$ cat config.mk
export PLATFORM = ihp-sg13g2
export DESIGN_NAME = dest_fifo_pair_flat
export DESIGN_NICKNAME = d
export VERILOG_FILES = /design/src/rtl/dest_fifo_pair_if.sv /design/src/rtl/dest_fifo_pair.sv /design/src/flat_wrapper.sv
export SDC_FILE = /design/constraint.sdc
export NUM_CORES = 1
export LEC_CHECK = 0
export BUFFER_PORTS_ARGS = -buffer_cell sg13g2_buf_4
export CAP_MARGIN = 20
export CORE_ASPECT_RATIO = 1.4
export CORE_MARGIN = 18
export CORE_UTILIZATION = 28
export CTS_CLUSTER_SIZE = 7
export DETAILED_ROUTE_END_ITERATION = 6
export PLACE_DENSITY_LB_ADDON = 0.1
export SYNTH_ARGS = -nofsm -noshare
export SYNTH_HDL_FRONTEND = slang
export SYNTH_SLANG_ARGS = --single-unit
$ cat constraint.sdc
create_clock -name clk -period 0.99 [get_ports clk]
set_input_delay 0.198 -clock clk [delete_from_list [all_inputs] [get_ports clk]]
set_output_delay 0.198 -clock clk [all_outputs]
set_load 0.02 [all_outputs]
$ cat src/rtl/dest_fifo_pair_if.sv
// Router/consumer signal bundle for the dual destination FIFO stage.
// The slave modport is the FIFO side, the master modport is the router/consumer side.
interface dest_fifo_pair_if #(
    parameter int DATA_WIDTH = 6
);
    logic                  push_D0;
    logic                  push_D1;
    logic [DATA_WIDTH-1:0] data_in_D0;
    logic [DATA_WIDTH-1:0] data_in_D1;
    logic                  D0_pop;
    logic                  D1_pop;
    logic [DATA_WIDTH-1:0] data_out_D0;
    logic [DATA_WIDTH-1:0] data_out_D1;
    logic                  valid_out_D0;
    logic                  valid_out_D1;
    logic                  full_D0;
    logic                  full_D1;
    logic                  empty_D0;
    logic                  empty_D1;
    logic                  almost_full_D0;
    logic                  almost_full_D1;
    logic                  almost_empty_D0;
    logic                  almost_empty_D1;
    logic                  pause;
    logic                  error_D0;
    logic                  error_D1;

    // Handshake: a push/pop strobe is consumed on the rising edge it is sampled;
    // valid_out is high for exactly one cycle after each accepted pop.
    modport slave (
        input  push_D0, push_D1, data_in_D0, data_in_D1, D0_pop, D1_pop,
        output data_out_D0, data_out_D1, valid_out_D0, valid_out_D1,
               full_D0, full_D1, empty_D0, empty_D1,
               almost_full_D0, almost_full_D1, almost_empty_D0, almost_empty_D1,
               pause, error_D0, error_D1
    );

    modport master (
        output push_D0, push_D1, data_in_D0, data_in_D1, D0_pop, D1_pop,
        input  data_out_D0, data_out_D1, valid_out_D0, valid_out_D1,
               full_D0, full_D1, empty_D0, empty_D1,
               almost_full_D0, almost_full_D1, almost_empty_D0, almost_empty_D1,
               pause, error_D0, error_D1
    );
endinterface

$ cat src/rtl/dest_fifo_pair.sv
// Two independent destination FIFOs (D0, D1) with registered pop data,
// occupancy/threshold flags, router backpressure and sticky protocol errors.
module dest_fifo_pair #(
    parameter int DATA_WIDTH = 6,
    parameter int ADDR_WIDTH = 2,
    parameter int AF_THRESH  = 3,
    parameter int AE_THRESH  = 1
) (
    input  logic                    clk,
    input  logic                    reset,
    dest_fifo_pair_if.slave         bus
);
    localparam int DEPTH = 1 << ADDR_WIDTH;
    localparam logic [ADDR_WIDTH:0] CNT_FULL = (ADDR_WIDTH+1)'(DEPTH);
    localparam logic [ADDR_WIDTH:0] CNT_AF   = (ADDR_WIDTH+1)'(AF_THRESH);
    localparam logic [ADDR_WIDTH:0] CNT_AE   = (ADDR_WIDTH+1)'(AE_THRESH);
    localparam logic [ADDR_WIDTH:0] CNT_ONE  = (ADDR_WIDTH+1)'(1);
    localparam logic [ADDR_WIDTH-1:0] PTR_ONE = ADDR_WIDTH'(1);

    logic [1:0]            w_push;
    logic [1:0]            w_pop;
    logic [DATA_WIDTH-1:0] w_din [2];

    assign w_push   = {bus.push_D1, bus.push_D0};
    assign w_pop    = {bus.D1_pop, bus.D0_pop};
    assign w_din[0] = bus.data_in_D0;
    assign w_din[1] = bus.data_in_D1;

    for (genvar ch = 0; ch < 2; ch++) begin : g_ch
        logic [DATA_WIDTH-1:0] r_mem [DEPTH];
        logic [ADDR_WIDTH-1:0] r_wr_ptr;
        logic [ADDR_WIDTH-1:0] r_rd_ptr;
        logic [ADDR_WIDTH:0]   r_count;
        logic [DATA_WIDTH-1:0] r_data_out;
        logic                  r_valid_out;
        logic                  r_error;
        logic                  w_full;
        logic                  w_empty;
        logic                  w_af;
        logic                  w_ae;
        logic                  w_pop_acc;
        logic                  w_push_acc;
        logic                  w_err_evt;

        assign w_full     = (r_count == CNT_FULL);
        assign w_empty    = (r_count == '0);
        assign w_af       = (r_count >= CNT_AF);
        assign w_ae       = (r_count <= CNT_AE);
        assign w_pop_acc  = w_pop[ch] && !w_empty;
        // A pop frees a slot in the same edge, so a full FIFO can still take a push.
        assign w_push_acc = w_push[ch] && (!w_full || w_pop_acc);
        assign w_err_evt  = (w_pop[ch] && w_empty) || (w_push[ch] && !w_push_acc);

        // Storage is not reset: stale contents are unreachable once the pointers clear.
        always_ff @(posedge clk) begin
            if (w_push_acc) begin
                r_mem[r_wr_ptr] <= w_din[ch];
            end
        end

        always_ff @(posedge clk or posedge reset) begin
            if (reset) begin
                r_wr_ptr    <= '0;
                r_rd_ptr    <= '0;
                r_count     <= '0;
                r_data_out  <= '0;
                r_valid_out <= 1'b0;
                r_error     <= 1'b0;
            end else begin
                r_valid_out <= w_pop_acc;
                if (w_pop_acc) begin
                    r_data_out <= r_mem[r_rd_ptr];
                    r_rd_ptr   <= r_rd_ptr + PTR_ONE;
                end
                if (w_push_acc) begin
                    r_wr_ptr <= r_wr_ptr + PTR_ONE;
                end
                if (w_push_acc && !w_pop_acc) begin
                    r_count <= r_count + CNT_ONE;
                end else if (w_pop_acc && !w_push_acc) begin
                    r_count <= r_count - CNT_ONE;
                end
                if (w_err_evt) begin
                    r_error <= 1'b1;
                end
            end
        end
    end

    assign bus.data_out_D0     = g_ch[0].r_data_out;
    assign bus.data_out_D1     = g_ch[1].r_data_out;
    assign bus.valid_out_D0    = g_ch[0].r_valid_out;
    assign bus.valid_out_D1    = g_ch[1].r_valid_out;
    assign bus.full_D0         = g_ch[0].w_full;
    assign bus.full_D1         = g_ch[1].w_full;
    assign bus.empty_D0        = g_ch[0].w_empty;
    assign bus.empty_D1        = g_ch[1].w_empty;
    assign bus.almost_full_D0  = g_ch[0].w_af;
    assign bus.almost_full_D1  = g_ch[1].w_af;
    assign bus.almost_empty_D0 = g_ch[0].w_ae;
    assign bus.almost_empty_D1 = g_ch[1].w_ae;
    assign bus.pause           = g_ch[0].w_af | g_ch[1].w_af;
    assign bus.error_D0        = g_ch[0].r_error;
    assign bus.error_D1        = g_ch[1].r_error;
endmodule

$ cat src/flat_wrapper.sv
// flat-port wrapper written by rule: the top's interface ports become plain ports
module dest_fifo_pair_flat 
#(
    parameter int DATA_WIDTH = 6,
    parameter int ADDR_WIDTH = 2,
    parameter int AF_THRESH  = 3,
    parameter int AE_THRESH  = 1
)
  (clk, reset, bus_push_D0, bus_push_D1, bus_data_in_D0, bus_data_in_D1, bus_D0_pop, bus_D1_pop, bus_data_out_D0, bus_data_out_D1, bus_valid_out_D0, bus_valid_out_D1, bus_full_D0, bus_full_D1, bus_empty_D0, bus_empty_D1, bus_almost_full_D0, bus_almost_full_D1, bus_almost_empty_D0, bus_almost_empty_D1, bus_pause, bus_error_D0, bus_error_D1);
  dest_fifo_pair_if #(.DATA_WIDTH(DATA_WIDTH)) bus_i ();
  input  logic clk;
  input  logic reset;
  input wire logic [$bits(bus_i.push_D0)-1:0] bus_push_D0;
  input wire logic [$bits(bus_i.push_D1)-1:0] bus_push_D1;
  input wire logic [$bits(bus_i.data_in_D0)-1:0] bus_data_in_D0;
  input wire logic [$bits(bus_i.data_in_D1)-1:0] bus_data_in_D1;
  input wire logic [$bits(bus_i.D0_pop)-1:0] bus_D0_pop;
  input wire logic [$bits(bus_i.D1_pop)-1:0] bus_D1_pop;
  output wire logic [$bits(bus_i.data_out_D0)-1:0] bus_data_out_D0;
  output wire logic [$bits(bus_i.data_out_D1)-1:0] bus_data_out_D1;
  output wire logic [$bits(bus_i.valid_out_D0)-1:0] bus_valid_out_D0;
  output wire logic [$bits(bus_i.valid_out_D1)-1:0] bus_valid_out_D1;
  output wire logic [$bits(bus_i.full_D0)-1:0] bus_full_D0;
  output wire logic [$bits(bus_i.full_D1)-1:0] bus_full_D1;
  output wire logic [$bits(bus_i.empty_D0)-1:0] bus_empty_D0;
  output wire logic [$bits(bus_i.empty_D1)-1:0] bus_empty_D1;
  output wire logic [$bits(bus_i.almost_full_D0)-1:0] bus_almost_full_D0;
  output wire logic [$bits(bus_i.almost_full_D1)-1:0] bus_almost_full_D1;
  output wire logic [$bits(bus_i.almost_empty_D0)-1:0] bus_almost_empty_D0;
  output wire logic [$bits(bus_i.almost_empty_D1)-1:0] bus_almost_empty_D1;
  output wire logic [$bits(bus_i.pause)-1:0] bus_pause;
  output wire logic [$bits(bus_i.error_D0)-1:0] bus_error_D0;
  output wire logic [$bits(bus_i.error_D1)-1:0] bus_error_D1;
  assign bus_i.push_D0 = bus_push_D0;
  assign bus_i.push_D1 = bus_push_D1;
  assign bus_i.data_in_D0 = bus_data_in_D0;
  assign bus_i.data_in_D1 = bus_data_in_D1;
  assign bus_i.D0_pop = bus_D0_pop;
  assign bus_i.D1_pop = bus_D1_pop;
  assign bus_data_out_D0 = bus_i.data_out_D0;
  assign bus_data_out_D1 = bus_i.data_out_D1;
  assign bus_valid_out_D0 = bus_i.valid_out_D0;
  assign bus_valid_out_D1 = bus_i.valid_out_D1;
  assign bus_full_D0 = bus_i.full_D0;
  assign bus_full_D1 = bus_i.full_D1;
  assign bus_empty_D0 = bus_i.empty_D0;
  assign bus_empty_D1 = bus_i.empty_D1;
  assign bus_almost_full_D0 = bus_i.almost_full_D0;
  assign bus_almost_full_D1 = bus_i.almost_full_D1;
  assign bus_almost_empty_D0 = bus_i.almost_empty_D0;
  assign bus_almost_empty_D1 = bus_i.almost_empty_D1;
  assign bus_pause = bus_i.pause;
  assign bus_error_D0 = bus_i.error_D0;
  assign bus_error_D1 = bus_i.error_D1;
  dest_fifo_pair #(.DATA_WIDTH(DATA_WIDTH), .ADDR_WIDTH(ADDR_WIDTH), .AF_THRESH(AF_THRESH), .AE_THRESH(AE_THRESH)) u_core (.clk(clk), .reset(reset), .bus(bus_i));
endmodule
$ cat ihp-sg13g2_excerpts/config.mk
# Excerpt of ihp-sg13g2/config.mk
# A value set with ?= is a default, which the design's own settings replace.
export DONT_USE_CELLS += \
sg13g2_lgcp_1 \
sg13g2_sighold \
sg13g2_slgcp_1 \
sg13g2_dfrbp_2
export IO_PLACER_V ?= Metal2
export IO_PLACER_H ?= Metal3
export CORE_MARGIN ?= 17.5
export PLACE_DENSITY ?= 0.65
export MIN_ROUTING_LAYER    ?= Metal2
export MAX_ROUTING_LAYER    ?= Metal5
$ cat ihp-sg13g2_excerpts/tech.lef
# Excerpt of ihp-sg13g2/lef/sg13g2_tech.lef
LAYER Metal1
  TYPE ROUTING ;
  DIRECTION HORIZONTAL ;
  PITCH 0.42 ;
  WIDTH 0.16 ;
END Metal1
LAYER Metal2
  TYPE ROUTING ;
  DIRECTION VERTICAL ;
  PITCH 0.48 ;
  WIDTH 0.20 ;
END Metal2
LAYER Metal3
  TYPE ROUTING ;
  DIRECTION HORIZONTAL ;
  PITCH 0.42 ;
  WIDTH 0.20 ;
END Metal3
LAYER Metal4
  TYPE ROUTING ;
  DIRECTION VERTICAL ;
  PITCH 0.48 ;
  WIDTH 0.20 ;
END Metal4
LAYER Metal5
  TYPE ROUTING ;
  DIRECTION HORIZONTAL ;
  PITCH 0.42 ;
  WIDTH 0.20 ;
END Metal5
# Excerpt of ihp-sg13g2/lef/sg13g2_stdcell.lef
SITE CoreSite
  CLASS CORE ;
  SIZE 0.48 BY 3.78 ;
END CoreSite
$ cat ihp-sg13g2_excerpts/setRC.tcl
# Excerpt of ihp-sg13g2/setRC.tcl
# Resistance in kohm and capacitance in pF, per um of wire. Final timing uses extracted values instead.
set_layer_rc -layer Metal2 -resistance 2.53519E-03 -capacitance 1.69121E-04
set_layer_rc -layer Metal3 -resistance 1.54329E-03 -capacitance 1.82832E-04
set_layer_rc -layer Metal4 -resistance 6.31424E-04 -capacitance 1.66454E-04
set_layer_rc -layer Metal5 -resistance 6.84051E-04 -capacitance 8.57431E-05
set_wire_rc -signal -resistance 2.07259E-03 -capacitance 1.73072E-04
set_wire_rc -clock -resistance 2.48603E-03 -capacitance 1.44812E-04
$ cat ihp-sg13g2_excerpts/cells.lib
/* An excerpt, not the whole library; the values are those that the flow read. Cells: for some kinds
   of gate, the type with the most instances after synthesis of run 1. It also covers part of the
   worst setup path after layout of run 1. Delay tables are given for some arcs of that path, cut to
   the rows and columns near its slews and loads. Of an arc's conditions, only those that set its
   delay on the path are kept. The other tables are samples, cut to their first index points.
   Everything else is left out. */
/* ihp-sg13g2/lib/sg13g2_stdcell_typ_1p20V_25C.lib */
library (sg13g2_stdcell_typ_1p20V_25C) {
  delay_model : table_lookup;
  capacitive_load_unit (1,pf);
  leakage_power_unit : "1pW";
  time_unit : "1ns";
  voltage_unit : "1V";
  nom_temperature : 25;
  nom_voltage : 1.2;
  operating_conditions (sg13g2_stdcell_typ_1p20V_25C) {
    process : 1;
    temperature : 25;
    voltage : 1.2;
  }
  lu_table_template (TIMING_DELAY_7x7ds1) {
    variable_1 : input_net_transition;
    variable_2 : total_output_net_capacitance;
  }
  power_lut_template (passive_POWER_7x1ds1) {
    variable_1 : input_transition_time;
  }
  cell (sg13g2_a21o_1) {
    area : 12.7008;
    pin (X) {
      direction : "output";
      function : "((A1*A2)+B1)";
      max_capacitance : 0.3;
      timing () {
        related_pin : "A1";
        timing_sense : positive_unate;
        timing_type : combinational;
        when : "!B1";
        cell_fall (TIMING_DELAY_7x7ds1) {
          index_1 ("0.0186, 0.0966, 0.174");
          index_2 ("0.001, 0.0234");
          values ( \
            "0.0920313, 0.15567", \
            "0.121914, 0.18623", \
            "0.142003, 0.208081" \
          );
        }
      }
    }
    pin (A1) {
      direction : "input";
      capacitance : 0.00271758;
    }
    pin (A2) {
      direction : "input";
      capacitance : 0.00280734;
    }
    pin (B1) {
      direction : "input";
      capacitance : 0.00263163;
    }
  }
  cell (sg13g2_buf_2) {
    area : 9.072;
    pin (X) {
      direction : "output";
      function : "A";
      max_capacitance : 0.6;
      timing () {
        related_pin : "A";
        timing_sense : positive_unate;
        timing_type : combinational;
        cell_fall (TIMING_DELAY_7x7ds1) {
          index_1 ("0.0186, 0.0966");
          index_2 ("0.001, 0.0468, 0.078");
          values ( \
            "0.0610477, 0.122568, 0.157706", \
            "0.0973287, 0.160149, 0.195372" \
          );
        }
      }
    }
    pin (A) {
      direction : "input";
      capacitance : 0.00261926;
    }
  }
  cell (sg13g2_buf_4) {
    area : 14.5152;
    pin (X) {
      direction : "output";
      function : "A";
      max_capacitance : 1.2;
      timing () {
        related_pin : "A";
        timing_sense : positive_unate;
        timing_type : combinational;
        cell_fall (TIMING_DELAY_7x7ds1) {
          index_1 ("0.0186, 0.0966, 0.174");
          index_2 ("0.001, 0.0936");
          values ( \
            "0.0624446, 0.126646", \
            "0.0998451, 0.165055", \
            "0.124525, 0.191821" \
          );
        }
      }
    }
    pin (A) {
      direction : "input";
      capacitance : 0.00370215;
    }
  }
  cell (sg13g2_buf_8) {
    area : 23.5872;
    pin (X) {
      direction : "output";
      function : "A";
      max_capacitance : 2.4;
      timing () {
        related_pin : "A";
        timing_sense : positive_unate;
        timing_type : combinational;
        cell_fall (TIMING_DELAY_7x7ds1) {
          index_1 ("0.0186, 0.0966");
          index_2 ("0.001, 0.1872");
          values ( \
            "0.0630408, 0.128584", \
            "0.100198, 0.166951" \
          );
        }
      }
    }
    pin (A) {
      direction : "input";
      capacitance : 0.00856578;
    }
  }
  cell (sg13g2_dfrbpq_1) {
    area : 48.9888;
    cell_leakage_power : 510.516;
    pin (Q) {
      direction : "output";
      function : "IQ";
      max_capacitance : 0.3;
      timing () {
        related_pin : "CLK";
        timing_sense : non_unate;
        timing_type : rising_edge;
        cell_fall (TIMING_DELAY_7x7ds1) {
          index_1 ("0.0186, 0.0966");
          index_2 ("0.001, 0.0234");
          values ( \
            "0.154285, 0.209118", \
            "0.191894, 0.246853" \
          );
        }
      }
    }
    pin (CLK) {
      direction : "input";
      capacitance : 0.00276968;
      internal_power () {
        rise_power (passive_POWER_7x1ds1) {
          index_1 ("0.0186, 0.0966");
          values ( \
            "0.0110468, 0.0106605" \
          );
        }
      }
    }
    pin (D) {
      direction : "input";
      capacitance : 0.00141962;
    }
    pin (RESET_B) {
      direction : "input";
      capacitance : 0.00508666;
    }
    ff (IQ,IQN) {
      clear : "RESET_B'";
      clocked_on : "CLK";
      next_state : "D";
    }
  }
  cell (sg13g2_inv_1) {
    area : 5.4432;
    cell_leakage_power : 63.0032;
    pin (Y) {
      direction : "output";
      function : "!(A)";
      max_capacitance : 0.3;
    }
    pin (A) {
      direction : "input";
      capacitance : 0.00286745;
    }
  }
  cell (sg13g2_mux2_1) {
    area : 18.144;
    cell_leakage_power : 246.339;
    pin (X) {
      direction : "output";
      function : "(!S*A0)+(S*A1)";
      max_capacitance : 0.3;
    }
    pin (A0) {
      direction : "input";
      capacitance : 0.00278055;
    }
    pin (A1) {
      direction : "input";
      capacitance : 0.00288461;
    }
    pin (S) {
      direction : "input";
      capacitance : 0.00505031;
    }
  }
  cell (sg13g2_nor2_1) {
    area : 7.2576;
    cell_leakage_power : 82.9235;
    pin (Y) {
      direction : "output";
      function : "!(A+B)";
      max_capacitance : 0.3;
    }
    pin (A) {
      direction : "input";
      capacitance : 0.00304068;
    }
    pin (B) {
      direction : "input";
      capacitance : 0.00291906;
    }
  }
  cell (sg13g2_or2_1) {
    area : 9.072;
    pin (X) {
      direction : "output";
      function : "(A+B)";
      max_capacitance : 0.3;
      timing () {
        related_pin : "B";
        timing_sense : positive_unate;
        timing_type : combinational;
        cell_fall (TIMING_DELAY_7x7ds1) {
          index_1 ("0.0186, 0.0966, 0.174");
          index_2 ("0.001, 0.0234");
          values ( \
            "0.0860163, 0.150795", \
            "0.117977, 0.183621", \
            "0.140645, 0.207804" \
          );
        }
      }
    }
    pin (A) {
      direction : "input";
      capacitance : 0.00246875;
    }
    pin (B) {
      direction : "input";
      capacitance : 0.00229712;
    }
  }
}
-- Word-level counts from Yosys, hierarchy flattened
Memories as Yosys holds them, arrays and structs flattened. A register that Yosys moved wholly into a read port is not among the register bits.
Cells that the tools add are included.
- bits in registers: 18
- bits in latches: 0
- RAM bits: 48
- ROM bits: 0
- input port bits: 18
- output and inout port bits: 25
- word-level logic and storage cells: 63
- memories kept: 2
- memories (name ; depth ; width ; read ports ; clocked after Yosys merged registers in ; wr ports ; RTL line ; text):
    u_core.g_ch[0].r_mem ; 4 ; 6 ; 1 ; 1 ; 1 ; dest_fifo_pair.sv:30 ; logic [DATA_WIDTH-1:0] r_mem [DEPTH];
    u_core.g_ch[1].r_mem ; 4 ; 6 ; 1 ; 1 ; 1 ; dest_fifo_pair.sv:30 ;
- add/subtract/negate cells: 8
- $mul: 0
- div/mod/pow operators: 0
- $lt $le $gt $ge: 4
- equal/unequal tests: 2
- shifts and indexed selects: 0
- muxes and demuxes: 8
- bitwise gates (word level): 1
- reduce and logical (&&, ||, !) cells: 28
- operators with widths (cell ; number):
    logical AND 1 bit ; 12
    2-to-1 mux 3 bit ; 4
    adder 2 x 1 -> 2 bit, second input constant ; 4
    zero test 1 bit ; 8
    adder 3 x 1 -> 3 bit, second input constant ; 2
    == test 3 bit, second input constant ; 2
    greater-or-equal comparator 3 x 2 -> 1 bit, second input constant ; 2
    <= comparator 3 x 1 -> 1 bit, second input constant ; 2
    zero test 3 bit ; 2
    subtractor 3 x 1 -> 3 bit, second input constant ; 2
    logical OR 1 bit ; 4
    2-to-1 mux 1 bit ; 4
    nonzero test 2 bit ; 2
    OR 1 bit ; 1

-- Logic depth before layout (Yosys ltp)
Gate-level depths: netlist of run 1.
- depth after elaboration: 9
- depth in mapped cells: 7
- mapped depth without buffers: 5

-- Worst setup path before layout of run 1
OpenSTA, ideal clock, no wires.
- path type: register to register
- start: register u_core.g_ch[0].r_count[2]
- end: register u_core.g_ch[0].r_rd_ptr[1]
- library setup time: 128 ps
- data arrival time: 913 ps
- data required time: 862 ps
- slack: -51 ps
- stages on the path, launching flop included: 7
- path buffers: 1
- cell sequence: dfrbpq_1 > buf_2 > nor3_1 > nand2b_1 > inv_2 > nand2_1 > xnor2_1
- longest elaborated chain between the ends: 3
- RTL lines (what ; RTL line ; text):
    from (decl) ; dest_fifo_pair.sv:33 ; logic [ADDR_WIDTH:0] r_count;
    from (signal assigned) ; dest_fifo_pair.sv:79 ; r_count <= r_count + CNT_ONE;
    from (signal assigned) ; dest_fifo_pair.sv:81 ; r_count <= r_count - CNT_ONE;
    zero test 3 bit ; dest_fifo_pair.sv:46 ; assign w_empty = (r_count == '0);
    net bus_empty_D0 ; flat_wrapper.sv:25 ; output wire logic [$bits(bus_i.empty_D0)-1:0] bus_empty_D0;
    zero test 1 bit ; dest_fifo_pair.sv:49 ; assign w_pop_acc = w_pop[ch] && !w_empty;
    logical AND 1 bit ; dest_fifo_pair.sv:49 ;
    net u_core.g_ch[0].w_pop_acc ; dest_fifo_pair.sv:41 ; logic w_pop_acc;
    to (signal assigned) ; dest_fifo_pair.sv:73 ; r_rd_ptr <= r_rd_ptr + PTR_ONE;
    to (decl) ; dest_fifo_pair.sv:32 ; logic [ADDR_WIDTH-1:0] r_rd_ptr;
The timed path passes the listed nets, and every way through them passes these cells.
A chain may end at the register's enable or synchronous reset.

-- Final worst setup path of run 1
- start: register u_core.g_ch[0].r_count[1]
- end: output bus_pause
- longest elaborated chain between the ends: 2
- RTL lines (what ; RTL line ; text):
    greater-or-equal comparator 3 x 2 -> 1 bit ; dest_fifo_pair.sv:47 ; assign w_af = (r_count >= CNT_AF);
    OR 1 bit ; dest_fifo_pair.sv:102 ; assign bus.pause = g_ch[0].w_af | g_ch[1].w_af;
    to (decl) ; flat_wrapper.sv:31 ; output wire logic [$bits(bus_i.pause)-1:0] bus_pause;
Every way passes these cells.

-- Cells and area after synthesis of run 1, for the excerpt's cell types
- instances and area (cell ; number ; total area (um^2)):
    dfrbpq_1 ; 78 ; 3821.1
    mux2_1 ; 62 ; 1124.9
    nor2_1 ; 14 ; 101.6
    inv_1 ; 11 ; 59.9
    buf_2 ; 7 ; 63.5
    buf_4 ; 4 ; 58.1
    a21o_1 ; 3 ; 38.1
    or2_1 ; 3 ; 27.2
    buf_8 ; 2 ; 47.2
    other types (20) ; 78 ; 1163.0
    all cells ; 262 ; 6504.6

-- Cell delays on the worst setup path of the routed design of run 1
With extracted wires. A load is pins plus wire; the timer also models wire resistance, so a delay can differ from the table's value at that load.
- path type: register to output
- clock arrival at the launching flip-flop: 0.2932 ns
- arcs (cell ; arc ; edge in and out ; wire delay to the input (ns) ; slew at the input (ns) ; load capacitance (pF) ; arc delay (ns)):
    dfrbpq_1 ; CLK to Q ; rise to fall ; 0.0000 ; 0.0291 ; 0.0067 ; 0.1732
    buf_2 ; A to X ; fall to fall ; 0.0000 ; 0.0297 ; 0.0118 ; 0.0808
    buf_8 ; A to X ; fall to fall ; 0.0001 ; 0.0306 ; 0.0091 ; 0.0716
    a21o_1 ; A1 to X ; fall to fall ; 0.0001 ; 0.0195 ; 0.0081 ; 0.1125
    or2_1 ; B to X ; fall to fall ; 0.0001 ; 0.0414 ; 0.0042 ; 0.1045
    buf_4 ; A to X ; fall to fall ; 0.0000 ; 0.0310 ; 0.0236 ; 0.0839
- data arrival time: 0.9205 ns
- data required time: 0.7920 ns
- slack: -0.1285 ns

==> run_results.csv, run 1 <==
group,metric,value,unit
run_status,status,"finished with violations",
run_status,violated_checks,"max-fanout violations, negative setup slack",
worst_setup_path,worstSetupStartpoint,"u_core.g_ch[0].r_count[1]",
floorplan,die_area,35660,um^2
cts,worst_setup_hold_path_clk_slew,30,ps
global_routing,vias_in_the_first_global_route,2506,
timing,slew-limit-headroom,90.04,%
drt,drtIter0Drc,78,
synthesis,post_synth.cell_area_avg,24.83,um^2
pwr,vdd.ir_drop.worst,15340,uV
cts,maximum_buffer_depth_of_the_clock_tree,2,
worst_setup_path,timing.reg2reg.setup_slack,0,ps
synthesis,sequential_element_share_of_the_synthesized_area,58.74,%
pwr,power_switching,3.170,mW
synthesis,mappedNetlistArea,6505,um^2
timing,setup_ws,-128.5,ps
timing,period_needed,1118,ps
synthesis,synth_comb_area_leader,"multiplexers",
synthesis,synth.top_cells.by_area,"sg13g2_dfrbpq_1 (59%), sg13g2_mux2_1 (17%), sg13g2_mux4_1 (7.0%), sg13g2_xnor2_1 (2.0%), sg13g2_nor2_1 (1.6%)",
final_layout,area_growth,35.96,%
worst_setup_path,cp_max_fo,2,
worst_setup_path,cell_count_along_the_critical_path,5,
global_routing,grt_overflow,0,
timing,unrepaired_setup_endpoints_after_global_routing,"yes",
synthesis,yosys.area_share.simple,7.420,%
timing,fin_worst_skew,3.127,ps
pwr,post-layout-total-power,14.88,mW
worst_setup_path,critical-path-max-stage-delay,170,ps
timing,layout_worst_path_cycle_share,113.0,%
synthesis,synth_seq_cells,78,
pwr,power.static_leakage,945.8,nW
timing,maxSlewViolCount,0,
synthesis,yosys.area.top_type_share,58.74,%
floorplan,coreArea,22770,um^2
cts,root_buffer,"sg13g2_buf_8",
floorplan,n_tap_cell,0,
synthesis,gate_count_of_the_mapped_netlist,262,
cts,cts_num_sinks,78,
worst_setup_path,regToRegEndpoint,"u_core.g_ch[1].r_mem[0][2]",
final_layout,fraction_of_final_layout_cells_with_drive_strength_greater_than_1,25.00,%
worst_setup_path,worst_setup_path_endpoint,"bus_pause",
floorplan,fp.dieW,164.8,um
global_routing,grt_util_all_layers,4.466,%
final_layout,antennaDiodeCount,0,
floorplan,floorplan.io_pins,43,
timing,setup_violations,8,
synthesis,yosys.area_share.xor_xnor,2.455,%
worst_setup_path,worst_ep_required_time,790,ps
drt,routed-via-count,2224,
synthesis,netlist-cell-type-count,29,
global_routing,grt_start_max_net_pins,17,
cts,worstSkewPairLatency,290,ps
synthesis,yosysTopAreaCell,"sg13g2_dfrbpq_1",
final_layout,design.final.nets,421,
drt,drt-wirelength-per-cell,25.75,um
pwr,p_per_area,1683,nW/um^2
pwr,power_switching_share,21.31,%
synthesis,synth_mux_area_share,24.32,%
synthesis,synth-compound-area-share,2.762,%
placement,port_buffers,42,
pwr,pwr-share-clk,24.5,%
worst_setup_path,worstSetupStartpointType,"register",
timing,drv_fanout,1,
cts,cts_made_buffers,17,
placement,pre_cts_ws,-64.03,ps
floorplan,die_h,216.3,um
run,maxCapViolCount,0,
drt,detailed_routing_iterations_pass_1,4,
drt,post-route-drc-count,0,
hold_path,worstHoldPathCells,2,
final_layout,nFillCells,1369,
timing,worst_pin_slew,249.6,ps
worst_setup_path,critPathBufInv,3,
global_routing,antenna_found_initial,0,
drt,avgViaCountPerCell,5.346,
worst_setup_path,crit-reg2reg-launch,"u_core.g_ch[1].r_count[0]",
cts,tritoncts_clock_tree,"done",
worst_setup_path,cpMaxStageDelayCell,"sg13g2_dfrbpq_1",
pwr,comb_power_share,28.8,%
worst_setup_path,list_of_cells_traversed_by_the_critical_path,"buf_2, buf_8, a21o_1, or2_1, buf_4",
pwr,seq_power_share,46.8,%
worst_setup_path,path_class,"register to output pin",
synthesis,synth.yosys.warnings,1,
timing,achievable-frequency,894.1,MHz
floorplan,placementRows,47,
placement,sum_of_net_half_perimeters_after_detailed_placement,7803,um
floorplan,initial_utilization,28.57,%
cts,h-tree-depth,4,
drt,route.final.wire_length,10710,um
global_routing,wire_length_of_the_first_global_routing_pass,17270,um
final_layout,final_core_util,38.84,%
hold_path,hold_path.class,"input pin to register",
timing,hold_viol,0,
pwr,internal_power,11.71,mW
cts,ctsHoldBuffers,0,
timing,timing.hold.ws,110.0,ps
worst_setup_path,timing.critical_path.max_delay_family,"buffers and inverters",
drt,route.antenna.remaining_nets,0,
worst_setup_path,reg2regPathDepth,6,
placement,gpl.final_weighted_congestion,0.4684,
worst_setup_path,cp-end-kind,"output pin",
worst_setup_path,critical_path_arrival,920,ps
-- through the flow --
| step | TNS, ps | cell area [um^2] | std cells |
|---|---|---|---|
| 2_1_floorplan | -343.6 | 6877 | 309 |
| 3_3_place_gp | -1035 | 7738 | 374 |
| 3_5_place_dp | -1308 | 7738 | 374 |
| 4_1_cts | -917.2 | 8789 | 415 |
| 5_1_grt | -3004 | 8843 | 416 |
| 6_report | -474.9 | 8843 | 416 |
-- cells in the mapped netlist --
library cell and number:
sg13g2_and2_1 1, sg13g2_mux2_1 62, sg13g2_inv_2 1, sg13g2_and4_1 5, sg13g2_nand4_1 1, sg13g2_nand2_1 5, sg13g2_nor3_2 3, sg13g2_buf_4 4
sg13g2_tiehi 1, sg13g2_o21ai_1 6, sg13g2_buf_8 2, sg13g2_nor2_2 1, sg13g2_nand3b_1 3, sg13g2_nand2b_1 4, sg13g2_dfrbpq_1 78, sg13g2_xnor2_1 9
sg13g2_nor2_1 14, sg13g2_a21o_1 3, sg13g2_inv_1 11, sg13g2_xor2_1 2, sg13g2_buf_2 7, sg13g2_nor2b_1 1, sg13g2_nor3_1 5, sg13g2_a221oi_1 1
sg13g2_a21oi_1 8, sg13g2_buf_1 5, sg13g2_or2_1 3, sg13g2_mux4_1 12, sg13g2_nand3_1 4
-- power groups by stage --
stage / logic [mW] / clock network, mW / registers [mW]
6_report: 4.28 / 3.64 / 6.96
4_1_cts: 4.29 / 3.73 / 7.00
3_5_place_dp: 3.99 / 0 / 7.01
3_3_place_gp: 4.01 / 0 / 7.01
5_1_grt: 4.65 / 3.86 / 7.11
2_1_floorplan: 2.65 / 0 / 6.93
-- logic make-up (layout without fill, tap and decap cells) --
kind of cell    after synthesis  count (layout)
flops                        78              78
compound gates               18              18
mux                          74              74
buf+inv                      30             137
other cells                   1              48
simple gates                 50              50
xor+xnor                     11              11
-- placed cells by master, fill, tap and decap left out --
master	n
sg13g2_a21o_1	3
sg13g2_a21oi_1	8
sg13g2_a221oi_1	1
sg13g2_and2_2	1
sg13g2_and4_1	5
sg13g2_buf_1	34
sg13g2_buf_16	16
sg13g2_buf_2	12
sg13g2_buf_4	41
sg13g2_buf_8	20
sg13g2_dfrbpq_1	76
sg13g2_dfrbpq_2	2
sg13g2_inv_1	13
sg13g2_inv_4	1
sg13g2_mux2_1	62
sg13g2_mux4_1	12
sg13g2_nand2_1	4
sg13g2_nand2_2	1
sg13g2_nand2b_1	3
sg13g2_nand2b_2	1
sg13g2_nand3_1	4
sg13g2_nand3b_1	3
sg13g2_nand4_1	1
sg13g2_nor2_1	11
sg13g2_nor2_2	4
sg13g2_nor2b_1	1
sg13g2_nor3_1	3
sg13g2_nor3_2	5
sg13g2_o21ai_1	6
sg13g2_or2_1	3
sg13g2_tiehi	48
sg13g2_xnor2_1	9
sg13g2_xor2_1	2
-- sequential cells by signal, summed over array words and instances, names as in the netlist, 4 cells and up --
signal and count:
u_core.g_ch.r_mem 48, u_core.g_ch.r_rd_ptr 4, u_core.bus.data_out_D1 6, u_core.g_ch.r_wr_ptr 4, u_core.bus.data_out_D0 6, u_core.g_ch.r_count 6
-- worst reg2reg max path, stage by stage (launching register included) --
cell             delay, ps
sg13g2_dfrbpq_2        190
sg13g2_or2_1           120
sg13g2_o21ai_1         100
sg13g2_buf_2           130
sg13g2_nand3b_1        100
sg13g2_buf_8           100
sg13g2_mux2_1          150
-- timing repair --
action                     in CTS  in global routing
setup buffers                  11                  1
setup endpoints to repair      15                 69
pin swaps                       9                  3
gates resized for setup        25                  7
-- cell type report --
type	count	area [um^2]	share of cell area (%)
Multi-Input combinational cell	153	2440	27.60
Timing Repair Buffer	93	1305	14.75
Inverter	12	70.76	0.8002
Clock inverter	2	10.89	0.1231
Clock buffer	30	843.7	9.540
Tie cell	48	348.4	3.939
Sequential cell	78	3825	43.25
-- worst min path at each step --
stage / startpoint / to
after floorplan: u_core.g_ch[0].r_wr_ptr[1] / u_core.g_ch[0].r_wr_ptr[1]
after global placement: u_core.bus.error_D0 / u_core.bus.error_D0
after detailed placement: u_core.bus.error_D1 / u_core.bus.error_D1
after CTS: bus_data_in_D0[4] / u_core.g_ch[0].r_mem[2][4]
after global routing: bus_data_in_D0[4] / u_core.g_ch[0].r_mem[3][4]
final: bus_data_in_D0[2] / u_core.g_ch[0].r_mem[3][2]
-- per-layer routing --
layer | global-route usage [%] | wire (um) | part of all wire, % | vias up
Metal5 | 0 | 0 | 0 | -
Metal4 | 0 | 37 | 0.35 | 0
Metal3 | 7.208 | 4820 | 45 | 10
Metal2 | 10.96 | 5854 | 55 | 965
Metal1 | - | - | - | 1249
No activity file was read; power rests on OpenSTA's default activity.
==> run 2, diff against run 1 <==
==> constraint.sdc (replaced) <==
create_clock -name clk -period 1.1 [get_ports clk]
set_input_delay 0.22 -clock clk [delete_from_list [all_inputs] [get_ports clk]]
set_output_delay 0.22 -clock clk [all_outputs]
set_load 0.02 [all_outputs]
==> run_results.csv, run 2 (synthesis gave the netlist of run 1 again) <==
group,metric,value,unit
run_status,status,"finished with violations",
run_status,violated_checks,"max-fanout violations",
global_routing,grt_overflow,0,
pwr,post-layout-total-power,13.24,mW
drt,route.final.wire_length,10970,um
timing,period_needed,1093,ps
worst_setup_path,path_class,"register to output pin",
worst_setup_path,cpMaxStageDelayCell,"sg13g2_dfrbpq_2",
final_layout,final-instance-count-excl-fill,398,
drt,drt-wirelength-per-cell,27.57,um
final_layout,area_growth,34.64,%
floorplan,initial_utilization,28.57,%
timing,slew-limit-headroom,90.27,%
final_layout,multi_input_area,2428,um^2
pwr,power.static_leakage,949.9,nW
worst_setup_path,critical_path_arrival,870,ps
placement,placedCellCount,366,
timing,maxSlewViolCount,0,
timing,worst_pin_slew,244.0,ps
timing,fin_worst_skew,23.80,ps
global_routing,vias_in_the_first_global_route,2453,
drt,route.antenna.remaining_nets,0,
timing,setup_ws,6.535,ps
worst_setup_path,timing.critical_path.max_delay_family,"flip-flops",
timing,setup_violations,0,
drt,post-route-drc-count,0,
timing,timing.hold.ws,122.2,ps
worst_setup_path,crit-reg2reg-launch,"u_core.g_ch[1].r_count[2]",
cts,h-tree-depth,4,
pwr,p_per_area,1511,nW/um^2
floorplan,n_tap_cell,0,
final_layout,largest_register_ffs,48,
floorplan,fp.dieW,164.8,um
placement,pre_cts_ws,41.42,ps
pwr,vdd.ir_drop.worst,17940,uV
worst_setup_path,cp_max_fo,3,
final_layout,finalInstanceArea,8758,um^2
cts,cts_num_sinks,78,
global_routing,wire_length_of_the_first_global_routing_pass,16930,um
global_routing,grt_util_all_layers,4.369,%
cts,cts_made_buffers,17,
worst_setup_path,worstSetupStartpoint,"u_core.g_ch[0].r_count[1]",
placement,gpl.final_weighted_congestion,0.4744,
drt,detailed_routing_iterations_pass_1,4,
final_layout,sequential_cell_area,3832,um^2
worst_setup_path,critical-path-max-stage-delay,200,ps
cts,tritoncts_clock_tree,"done",
final_layout,final_core_util,38.47,%
timing,unrepaired_setup_endpoints_after_global_routing,"yes",
timing,hold_viol,0,
drt,avgViaCountPerCell,5.601,
floorplan,placementRows,47,
worst_setup_path,list_of_cells_traversed_by_the_critical_path,"buf_8, a21o_1, or2_1, buf_4",
worst_setup_path,critPathBufInv,2,
timing,final.setup.tns,0,ps
cts,worst_setup_hold_path_clk_slew,30,ps
hold_path,timing.hold.worst.start,"bus_data_in_D0[2]",
timing,drv_fanout,1,
cts,root_buffer,"sg13g2_buf_8",
final_layout,final_cell_mix,"sg13g2_dfrbpq_1 (72), sg13g2_mux2_1 (62), sg13g2_tiehi (48)",
final_layout,layout.cells.most_common,"sg13g2_dfrbpq_1",
drt,drtIter0Drc,60,
global_routing,antenna_found_initial,0,
final_layout,design.final.nets,416,
floorplan,floorplan.io_pins,43,
worst_setup_path,worstSetupStartpointType,"register",
final_layout,fraction_of_final_layout_cells_with_drive_strength_greater_than_1,26.38,%
drt,routed-via-count,2229,
cts,maximum_buffer_depth_of_the_clock_tree,2,
placement,port_buffers,42,
floorplan,die_h,216.3,um
global_routing,grt_start_max_net_pins,17,
timing,achievable-frequency,914.5,MHz
final_layout,antennaDiodeCount,0,
floorplan,die_area,35660,um^2
worst_setup_path,cp-end-kind,"output pin",
floorplan,coreArea,22770,um^2
final_layout,largest-register,"u_core.g_ch.r_mem",
hold_path,hold_path.class,"input pin to register",
worst_setup_path,worst_ep_required_time,880,ps
placement,sum_of_net_half_perimeters_after_detailed_placement,7990,um
final_layout,nFillCells,1377,
cts,worstSkewPairLatency,300,ps
placement,placement.cell_area,7673,um^2
run,maxCapViolCount,0,
timing,layout_worst_path_cycle_share,99.41,%
## run 2: changes by cell type in the layout (fill, tap and decap cells not counted), moves of 2 or more
| cell | change |
|---|---|
| sg13g2_buf_1 | -17 |
| sg13g2_buf_2 | -6 |
| sg13g2_buf_4 | +2 |
| sg13g2_buf_8 | +3 |
| sg13g2_dfrbpq_1 | -4 |
| sg13g2_dfrbpq_2 | +4 |
| sg13g2_inv_2 | +2 |
## run 2: final timing paths
kind	end	slack [ps]	cells after the start
min in group asynchronous	u_core.g_ch[1].r_count[2]	190	2
hold reg to reg	u_core.bus.error_D0	280	2
hold / removal	u_core.g_ch[0].r_mem[2][2]	120	2
max in group asynchronous	u_core.bus.data_out_D1[1]	610	4
setup / recovery	bus_pause	7	4
setup reg to reg	u_core.g_ch[1].r_mem[2][0]	40	8
## run 2: where the power goes
part           switching (mW)  internal (mW)
registers               0.556           5.75
clock network           0.916           2.18
logic                    1.35           2.49
## run 2: layer usage
layer   track usage, %  part of all wire [%]  vias to the layer above  routed length [um]
Metal4               0                  0.22                        0                  24
Metal1               -                     -                     1229                   -
Metal2           10.69                    56                      992                6099
Metal5               0                     0                        -                   0
Metal3           7.079                    44                        8                4847
## run 2: timing repair
| item | CTS | global route |
|---|---|---|
| pin swaps | 2 | 7 |
| hold buffers | 0 | 0 |
| resized for setup | 18 | 16 |
| setup endpoints to repair | 6 | 14 |
| setup buffers | 5 | 9 |
## run 2: area by class of cell
cell class | count | area share (%)
tie cells | 48 | 3.978
inverters | 12 | 0.7872
clock inverters | 2 | 0.1243
clock buffers | 17 | 8.556
multi-input cells | 153 | 27.72
flip-flops and latches | 78 | 43.75
repair buffers | 88 | 15.08
==> run 3, diff against run 2 <==
--- a/config.mk
+++ b/config.mk
@@ -12,6 +12,8 @@
 export CORE_UTILIZATION = 28
 export CTS_CLUSTER_SIZE = 7
 export DETAILED_ROUTE_END_ITERATION = 6
+export GPL_ROUTABILITY_DRIVEN = 0
+export HOLD_SLACK_MARGIN = 0.15
 export PLACE_DENSITY_LB_ADDON = 0.1
 export SYNTH_ARGS = -nofsm -noshare
 export SYNTH_HDL_FRONTEND = slang
==> run_results.csv, run 3 (synthesis gave the netlist of run 1 again) <==
group,metric,value,unit
run_status,status,"finished with violations",
run_status,violated_checks,"max-fanout violations",
cts,worst_setup_hold_path_clk_slew,30,ps
timing,drv_fanout,1,
cts,h-tree-depth,4,
global_routing,grt_start_max_net_pins,17,
worst_setup_path,critPathBufInv,2,
final_layout,final_cell_mix,"sg13g2_dfrbpq_1 (72), sg13g2_mux2_1 (62), sg13g2_tiehi (48)",
timing,worst_pin_slew,244.0,ps
worst_setup_path,cell_count_along_the_critical_path,4,
timing,fin_worst_skew,23.60,ps
floorplan,floorplan.io_pins,43,
drt,route.final.wire_length,11000,um
timing,achievable-frequency,914.6,MHz
drt,drtIter0Drc,74,
worst_setup_path,cpMaxStageDelayCell,"sg13g2_dfrbpq_2",
worst_setup_path,timing.critical_path.max_delay_family,"flip-flops",
global_routing,wire_length_of_the_first_global_routing_pass,17100,um
final_layout,design.final.nets,429,
floorplan,coreArea,22770,um^2
timing,slew-limit-headroom,90.27,%
final_layout,finalInstanceArea,8970,um^2
pwr,vdd.ir_drop.worst,17940,uV
worst_setup_path,critical-path-max-stage-delay,200,ps
timing,layout_worst_path_cycle_share,99.40,%
worst_setup_path,list_of_cells_traversed_by_the_critical_path,"buf_8, a21o_1, or2_1, buf_4",
final_layout,area_growth,37.91,%
global_routing,grt_util_all_layers,4.394,%
final_layout,nFillCells,1360,
final_layout,layout.cells.most_common,"sg13g2_dfrbpq_1",
global_routing,global_route.usage.metal4,0,%
final_layout,largest_register_ffs,48,
timing,final.setup.tns,0,ps
hold_path,hold_path.class,"input pin to register",
timing,setup_violations,0,
worst_setup_path,worstSetupStartpointType,"register",
worst_setup_path,reg2regPathDepth,8,
pwr,power.static_leakage,942.0,nW
global_routing,antenna_found_initial,0,
run,maxCapViolCount,0,
drt,drt-wirelength-per-cell,26.76,um
cts,cts_num_sinks,78,
pwr,post-layout-total-power,13.27,mW
cts,maximum_buffer_depth_of_the_clock_tree,2,
worst_setup_path,cp-end-kind,"output pin",
placement,port_buffers,42,
worst_setup_path,path_class,"register to output pin",
floorplan,placementRows,47,
cts,root_buffer,"sg13g2_buf_8",
drt,post-route-drc-count,0,
timing,timing.hold.ws,178.2,ps
hold_path,worstHoldPathCells,3,
timing,maxSlewViolCount,0,
global_routing,vias_in_the_first_global_route,2514,
pwr,p_per_area,1479,nW/um^2
drt,avgViaCountPerCell,5.550,
floorplan,die_h,216.3,um
cts,tritoncts_clock_tree,"done",
global_routing,grt.busiest_layer,"Metal2",
worst_setup_path,critical_path_arrival,870,ps
cts,cts_made_buffers,17,
worst_setup_path,cp_max_fo,3,
floorplan,fp.dieW,164.8,um
final_layout,antennaDiodeCount,0,
timing,hold_viol,0,
final_layout,fraction_of_final_layout_cells_with_drive_strength_greater_than_1,25.55,%
floorplan,n_tap_cell,0,
global_routing,metal2_usage,10.77,%
final_layout,final_core_util,39.40,%
placement,sum_of_net_half_perimeters_after_detailed_placement,7990,um
drt,routed-via-count,2281,
drt,route.antenna.remaining_nets,0,
timing,unrepaired_setup_endpoints_after_global_routing,"yes",
timing,period_needed,1093,ps
final_layout,largest-register,"u_core.g_ch.r_mem",
cts,worstSkewPairLatency,300,ps
global_routing,grt_use_metal3,7.109,%
floorplan,die_area,35660,um^2
placement,placement.cell_area,7673,um^2
worst_setup_path,worst_ep_required_time,880,ps
floorplan,initial_utilization,28.57,%
drt,detailed_routing_iterations_pass_1,4,
global_routing,grt_overflow,0,
run 3: cell count changes in the layout (fill, tap and decap cells not counted), sizes merged:
cell         change
dlygate4sd3     +13
run 3: cell type report:
| class | instances | area [um^2] | area share, % |
|---|---|---|---|
| clock inverter | 2 | 10.89 | 0.1214 |
| clock buffer | 17 | 749.3 | 8.354 |
| tie | 48 | 348.4 | 3.883 |
| timing repair buffer | 101 | 1533 | 17.09 |
| sequential | 78 | 3832 | 42.72 |
| multi-input combinational | 153 | 2428 | 27.06 |
| inverter | 12 | 68.95 | 0.7686 |
run 3: per-stage QoR:
| step | worst slack (ps) | std cells |
|---|---|---|
| after floorplan | 59.14 | 309 |
| after global placement | 53.69 | 366 |
| after detailed placement | 41.42 | 366 |
| after CTS | -38.77 | 403 |
| after global routing | -48.09 | 411 |
| final | 6.629 | 411 |
run 3: where the power goes:
part           total, mW  switching [mW]  internal (mW)
sequential          6.31           0.556           5.75
clock               3.09           0.915           2.18
combinational       3.86            1.35           2.51
run 3: what timing repair did:
item,CTS,global route
hold buffers,13,0
pin swaps,2,7
endpoints found under the setup margin,6,14
setup buffers,5,9
resized for setup,18,16
endpoints found under the hold margin,50,0
run 3: tightest hold or removal path, cell delays in order:
cell and delay [ps]:
sg13g2_buf_4 70, sg13g2_a21oi_1 80, sg13g2_a21oi_1 60
run 3: path summary, 6_finish.rpt:
| check | from | to | slack (ps) |
|---|---|---|---|
| worst max-delay path | u_core.g_ch[0].r_count[1] | bus_pause | 7 |
| worst min-delay path | bus_push_D1 | u_core.g_ch[1].r_count[0] | 180 |
| worst max register to register | u_core.g_ch[1].r_count[2] | u_core.g_ch[1].r_mem[2][0] | 40 |
| worst min register to register | u_core.bus.error_D0 | u_core.bus.error_D0 | 280 |
| max in group asynchronous | reset | u_core.bus.data_out_D1[1] | 610 |
| min in group asynchronous | reset | u_core.g_ch[1].r_count[2] | 190 |
run 3: metal layers:
metal | wire [um] | part of all wire (%)
Metal2 | 6119 | 56
Metal4 | 33 | 0.30
Metal5 | 0 | 0
Metal3 | 4845 | 44
